--- src/rtl/regfile_pkg.sv ---
// Shared definitions for the pipelined register file and its busy scoreboard.
// Defaults, the hardwired-zero register index and the pending-counter width helper.
package regfile_pkg;

    localparam int DATA_W_DEF = 32;
    localparam int ADDR_W_DEF = 5;
    localparam int ZERO_REG   = 0;

    // One extra bit over log2 so the counter can hold every busy register.
    function automatic int cnt_w_f(input int num_regs);
        return $clog2(num_regs) + 1;
    endfunction

endpackage

--- src/rtl/reg_scoreboard.sv ---
// Per-register busy bits plus a running count of busy registers.
// Updates land one edge after set/clear; busy reads are state-only (no same-cycle forwarding).
module reg_scoreboard
    import regfile_pkg::*;
#(
    parameter int NUM_REGS = 32,
    parameter int ADDR_W   = ADDR_W_DEF,
    parameter int CNT_W    = cnt_w_f(NUM_REGS)
) (
    input  logic              clk,
    input  logic              rst_n,
    input  logic              clr_vld_i,
    input  logic [ADDR_W-1:0] clr_reg_i,
    input  logic              set_vld_i,
    input  logic [ADDR_W-1:0] set_reg_i,
    input  logic [ADDR_W-1:0] rd_reg1_i,
    input  logic [ADDR_W-1:0] rd_reg2_i,
    output logic              busy1_o,
    output logic              busy2_o,
    output logic [CNT_W-1:0]  pending_cnt_o
);

    logic [NUM_REGS-1:0] busy_q, busy_d;
    logic [CNT_W-1:0]    cnt_q, cnt_d;
    logic                set_hit, clr_hit;
    logic                cnt_inc, cnt_dec;

    assign set_hit = set_vld_i && (set_reg_i != ADDR_W'(ZERO_REG));
    assign clr_hit = clr_vld_i && (clr_reg_i != ADDR_W'(ZERO_REG));

    // A retiring producer and a newly issued one on the same register cancel out.
    assign cnt_inc = set_hit && !busy_q[set_reg_i];
    assign cnt_dec = clr_hit && busy_q[clr_reg_i] && !(set_hit && (set_reg_i == clr_reg_i));

    always_comb begin
        busy_d = busy_q;
        cnt_d  = cnt_q;
        if (clr_hit) begin
            busy_d[clr_reg_i] = 1'b0;
        end
        if (set_hit) begin
            busy_d[set_reg_i] = 1'b1;
        end
        busy_d[ZERO_REG] = 1'b0;
        if (cnt_inc && !cnt_dec && (cnt_q != CNT_W'(NUM_REGS - 1))) begin
            cnt_d = cnt_q + CNT_W'(1);
        end else if (cnt_dec && !cnt_inc && (cnt_q != '0)) begin
            cnt_d = cnt_q - CNT_W'(1);
        end
    end

    always_ff @(posedge clk or negedge rst_n) begin
        if (!rst_n) begin
            busy_q <= '0;
            cnt_q  <= '0;
        end else begin
            busy_q <= busy_d;
            cnt_q  <= cnt_d;
        end
    end

    assign busy1_o       = busy_q[rd_reg1_i];
    assign busy2_o       = busy_q[rd_reg2_i];
    assign pending_cnt_o = cnt_q;

endmodule

--- src/rtl/scoreboard_regfile.sv ---
// Two-read/one-write register file, r0 hardwired to zero, optional write-to-read bypass.
// Reads are combinational; writes and busy updates appear one edge later; no backpressure.
module scoreboard_regfile
    import regfile_pkg::*;
#(
    parameter int DATA_W   = DATA_W_DEF,
    parameter int NUM_REGS = 32,
    parameter int ADDR_W   = ADDR_W_DEF,
    parameter int BYPASS   = 1,
    parameter int CNT_W    = cnt_w_f(NUM_REGS)
) (
    input  logic              clk,
    input  logic              rst_n,
    input  logic [ADDR_W-1:0] Rr1,
    input  logic [ADDR_W-1:0] Rr2,
    output logic [DATA_W-1:0] Rd1,
    output logic [DATA_W-1:0] Rd2,
    input  logic              regWrite,
    input  logic [ADDR_W-1:0] WriteRegister,
    input  logic [DATA_W-1:0] WriteData,
    input  logic              issueValid,
    input  logic [ADDR_W-1:0] issueReg,
    output logic              busy1,
    output logic              busy2,
    output logic [CNT_W-1:0]  pendingCount
);

    logic [DATA_W-1:0] mem_q [NUM_REGS];
    logic              wr_en;
    logic [ADDR_W-1:0] rd_addr [2];
    logic [DATA_W-1:0] rd_dat  [2];

    assign wr_en = regWrite && (WriteRegister != ADDR_W'(ZERO_REG));

    always_ff @(posedge clk or negedge rst_n) begin
        if (!rst_n) begin
            for (int i = 0; i < NUM_REGS; i++) begin
                mem_q[i] <= '0;
            end
        end else if (wr_en) begin
            mem_q[WriteRegister] <= WriteData;
        end
    end

    assign rd_addr[0] = Rr1;
    assign rd_addr[1] = Rr2;

    // Reads are forced to zero during reset so a bypassed write cannot leak through.
    always_comb begin
        for (int p = 0; p < 2; p++) begin
            rd_dat[p] = '0;
            if (!rst_n || (rd_addr[p] == ADDR_W'(ZERO_REG))) begin
                rd_dat[p] = '0;
            end else if ((BYPASS != 0) && wr_en && (WriteRegister == rd_addr[p])) begin
                rd_dat[p] = WriteData;
            end else begin
                rd_dat[p] = mem_q[rd_addr[p]];
            end
        end
    end

    assign Rd1 = rd_dat[0];
    assign Rd2 = rd_dat[1];

    reg_scoreboard #(
        .NUM_REGS (NUM_REGS),
        .ADDR_W   (ADDR_W),
        .CNT_W    (CNT_W)
    ) u_scoreboard (
        .clk           (clk),
        .rst_n         (rst_n),
        .clr_vld_i     (regWrite),
        .clr_reg_i     (WriteRegister),
        .set_vld_i     (issueValid),
        .set_reg_i     (issueReg),
        .rd_reg1_i     (Rr1),
        .rd_reg2_i     (Rr2),
        .busy1_o       (busy1),
        .busy2_o       (busy2),
        .pending_cnt_o (pendingCount)
    );

endmodule

--- config.mk ---
export PLATFORM = ihp-sg13g2
export DESIGN_NAME = scoreboard_regfile
export DESIGN_NICKNAME = d
export VERILOG_FILES = /design/src/rtl/regfile_pkg.sv /design/src/rtl/reg_scoreboard.sv /design/src/rtl/scoreboard_regfile.sv
export SDC_FILE = /design/constraint.sdc
export NUM_CORES = 2
export LEC_CHECK = 0
export ABC_AREA = 1
export BUFFER_PORTS_ARGS = -buffer_cell sg13g2_buf_1
export CORE_ASPECT_RATIO = 1.75
export CORE_MARGIN = 20
export CORE_UTILIZATION = 63
export DETAILED_ROUTE_END_ITERATION = 12
export HOLD_SLACK_MARGIN = 0.03
export PLACE_DENSITY = 0.93
export SYNTH_ARGS = -nofsm -noshare
export SYNTH_HDL_FRONTEND = slang
export SYNTH_HIERARCHICAL = 1
export SYNTH_SLANG_ARGS = --single-unit
--- constraint.sdc ---
create_clock -name clk -period 2.1 [get_ports clk]
set_input_delay 0.21 -clock clk [delete_from_list [all_inputs] [get_ports clk]]
set_output_delay 0.21 -clock clk [all_outputs]
set_load 0.02 [all_outputs]
==> impl_results.md <==
- Depth of the most critical reg-to-reg path: 19
- Count of nets left with antenna violations after detail routing: 0
- Initial Utilization: 0.6370
- Worst R2R End: u_scoreboard/pending_cnt_o[5]$_DFFE_PN0P_
- Clock insertion delay at the later pin of the skew report: 0.42 ns
- CTS clock-pin slew for the worst setup and hold paths: 0.03 ns
- Worst hold path cell count: 4
- Wire length of the first global-routing pass: 543,500 um
- Metal2 WL: 145,800 um
- Count of pins on the block boundary: 128
- Power Dens Cells: 458.0 nW/um^2
- Post-detailed-route DRC marker count: 0
- Vias per std cell: 7.355
- Synth Net Count: 9,643
- Number of well taps: 0
- Seq pwr share: 0.536
- Via total after detailed routing: 78,230
- # Post-CTS Setup Buffers: 0
- Int Power: 47.02 mW
- Net switching fraction of the power: 0.2371
- RSZ-0062 raised after global routing: no
- Reported max-cap violation count: 0
- Area Overhead vs Synth: 9.509%
- Chip Height: 624.3 um
- GRT Total Usage: 0.2011
- Syn Inst Count: 9,587
- Fmax: 482.4 MHz
- Maximum fanout along the worst path: 8
- WP data required: 1.89 ns
- Cell Area, Synth: 122,900 sq um
- Die Wd: 373.9 um
- Post-DP HPWL: 269,900 um
- Final number of setup-violating endpoints: 0
- Antenna diodes: 0
- Distinct cell type count of the synthesized netlist: 31
- Leakage: 4766 nW
- Critical path endpoint category: output pin
- First element of the critical path: Rr1[0]
- Cts bufs inserted: 178
- Worst min-delay path class: in2reg
- Overall power of the completed layout: 61.64 mW
- Number of global-route vias before repair: 70,140
- Register area share after synthesis: 0.4102
- Outcome: finished, violations left
- Util after Layout: 0.6976
- Maximum number of pins on one net before global-route repair: 17
- Routed wire length: 371,700 um
- Kind of launch point of the worst setup path: primary input
- Predominant post-synthesis flop cell: sg13g2_dfrbpq_1
- Total die area: 233,400 sq um
- Endpoints failing hold: 0
- Post-route fraction of the period consumed by the critical path: 0.9871
- Drt initial violations: 9,657
- Critical path class: in2out
- Slew of the pin with the lowest slew margin: 0.6226 ns
- Htree depth: 5
- Clock Power Share: 0.308
- Switching power summed over all nets: 14.62 mW
- Startpoint of the worst-slack reg-to-reg timing path: u_scoreboard/busy_q[15]$_DFF_PN0_
- Metal3 layer wire length in the routed design: 131,200 um
- TritonCTS clock tree: built
- Yosys warnings: 4
- Drt first pass iters: 6
- Syn avg cell area: 12.82 sq um
- Remaining global-route overflow: 0
- Core Box Area: 192,900 sq um
- Pins over their fanout limit: 1
- Routability congestion estimate: 0.6083
- Relative max-transition margin: 0.7517
- IR Drop Worst-Case VDD: 15,870 uV
- Port Buffers: 127
- # clock sinks: 1,029
- Routed wl Metal4: 90,780 um
- Violations in the final reports: max-fanout violations
- Combinational share of power: 0.156
- Number of slew-limit violations in the final report: 0
- Net count, final: 10,690
- Number of flip-flops and latches in the synthesized netlist: 1,029
- Destination of the critical timing path: Rd1[2]
- Final routed wire length divided by cell count: 34.95 um
- Clock Tree Root: sg13g2_buf_16
- Antenna violations before repair: 0
- Worst-case register-to-register setup slack: 0.33 ns
- Worst clock skew: 0.01765 ns
- # rows: 153
- Min Tclk post-route: 2.073 ns
- Maximum clock path buffer count: 4
- Arrival time worst endpoint: 1.86 ns
- Ratio of cells with drive above 1 in the final layout: 0.07390
## power by group through the flow
stage / registers [mW] / logic (mW) / clock network [mW]
after floorplan: 32.5 / 6.27 / 0
after global placement: 32.9 / 8.29 / 0
after detailed placement: 33.0 / 8.81 / 0
after CTS: 32.9 / 9.23 / 18.7
after global routing: 33.2 / 10.5 / 19.4
final: 33.0 / 9.65 / 19.0
## sequential cells by signal, summed over array words and instances (netlist names)
| register | cells |
|---|---|
| u_scoreboard/busy_q | 31 |
| mem_q | 992 |
| u_scoreboard/pending_cnt_o | 6 |
## how the worst min path moves through the flow
| stage | start | end | slack [ns] |
|---|---|---|---|
| finish | issueReg[3] | u_scoreboard/busy_q[4]$_DFF_PN0_ | 0.13 |
| global route | WriteData[15] | mem_q[527]$_DFFE_PN0P_ | 0.03 |
| CTS | issueReg[4] | u_scoreboard/busy_q[4]$_DFF_PN0_ | 0.03 |
| detailed placement | mem_q[92]$_DFFE_PN0P_ | mem_q[92]$_DFFE_PN0P_ | 0.28 |
| global placement | mem_q[589]$_DFFE_PN0P_ | mem_q[589]$_DFFE_PN0P_ | 0.28 |
| floorplan | mem_q[67]$_DFFE_PN0P_ | mem_q[67]$_DFFE_PN0P_ | 0.27 |
## through the flow
stage	instances	area (sq um)	TNS (ns)	hold WS, ns	setup slack (ns)
after floorplan	9587	122900	0	0.2667	0.5535
after global placement	10450	126200	-1.286	0.2774	-0.1817
after detailed placement	10450	126200	-2.074	0.2806	-0.1780
after CTS	10640	134400	0	0.03163	0.0006810
after global routing	10640	134600	0	0.03454	0.0008806
final	10640	134600	0	0.1300	0.02719
## area by class of cell
cell class                 count  area [sq um]
fill                        8041         58350
inverter                     975          5401
sequential                  1029         50410
multi-input combinational   6757         54950
clock buffer                 180          8143
timing repair buffer        1695         15690
## cell usage after synthesis, types with 10 or more instances
cell | count | share of area
sg13g2_a21oi_1 | 293 | 0.022
sg13g2_a21oi_2 | 18 | 0.0021
sg13g2_buf_1 | 156 | 0.0092
sg13g2_buf_16 | 14 | 0.0052
sg13g2_buf_2 | 116 | 0.0086
sg13g2_buf_4 | 371 | 0.044
sg13g2_buf_8 | 169 | 0.032
sg13g2_dfrbpq_1 | 1029 | 0.41
sg13g2_inv_1 | 959 | 0.042
sg13g2_nand2_1 | 3466 | 0.20
sg13g2_nand2_2 | 17 | 0.0015
sg13g2_nand2b_1 | 41 | 0.0030
sg13g2_nand3_1 | 1146 | 0.085
sg13g2_nor2_1 | 257 | 0.015
sg13g2_nor2b_1 | 161 | 0.012
sg13g2_nor3_1 | 31 | 0.0023
sg13g2_nor3_2 | 10 | 0.0013
sg13g2_o21ai_1 | 1278 | 0.094
sg13g2_xnor2_1 | 12 | 0.0014
## critical path, cell delays in order
cell and delay (ns):
sg13g2_buf_2 0.12, sg13g2_buf_8 0.13, sg13g2_buf_8 0.11, sg13g2_buf_8 0.09, sg13g2_buf_2 0.12, sg13g2_o21ai_1 0.30
sg13g2_nand2_1 0.16, sg13g2_nand3_1 0.15, sg13g2_nor2_1 0.07, sg13g2_nand2_1 0.04, sg13g2_nand2_1 0.07, sg13g2_buf_4 0.09
sg13g2_a21oi_1 0.07, sg13g2_buf_2 0.12
## cells in the final DEF, fill, tap and decap left out, types with 12 or more instances in the layout
cell             count
sg13g2_dfrbpq_1   1029
sg13g2_buf_4       106
sg13g2_nand2_1    3463
sg13g2_nand3_1    1146
sg13g2_buf_2       296
sg13g2_inv_1       959
sg13g2_o21ai_1    1278
sg13g2_buf_16      181
sg13g2_xnor2_1      12
sg13g2_buf_8       122
sg13g2_a21oi_2      22
sg13g2_nor3_1       31
sg13g2_buf_1      1167
sg13g2_nand2_2      20
sg13g2_a21oi_1     289
sg13g2_nor2b_1     159
sg13g2_nand2b_1     41
sg13g2_nor2_1      257
## cell families (layout without fill, tap and decap cells)
logic type | after synthesis | count (layout) | synth area share
muxes | 1 | 1 | 0.0001476
and+or+nand+nor | 5143 | 5143 | 0.3258
buffers and inverters | 1801 | 2850 | 0.1431
xor gates and xnor gates | 19 | 19 | 0.002244
DFF | 1029 | 1029 | 0.4102
AOI/OAI and AO/OA | 1594 | 1594 | 0.1185
## layer usage
| metal | vias to the layer above | part of all wire | GRT usage |
|---|---|---|---|
| Metal1 | 33230 | - | - |
| Metal2 | 34820 | 0.39 | 0.4733 |
| Metal3 | 9595 | 0.35 | 0.2542 |
| Metal4 | 589 | 0.24 | 0.1053 |
| Metal5 | - | 0.011 | 0.001660 |
## what timing repair did
item	CTS	global route
endpoints found under the hold margin	7	1
hold buffers	2	1
pin swaps	1	6
endpoints found under the setup margin	20	57
gates resized for setup	10	41
Note: power is estimated with default switching activity, not from simulation.
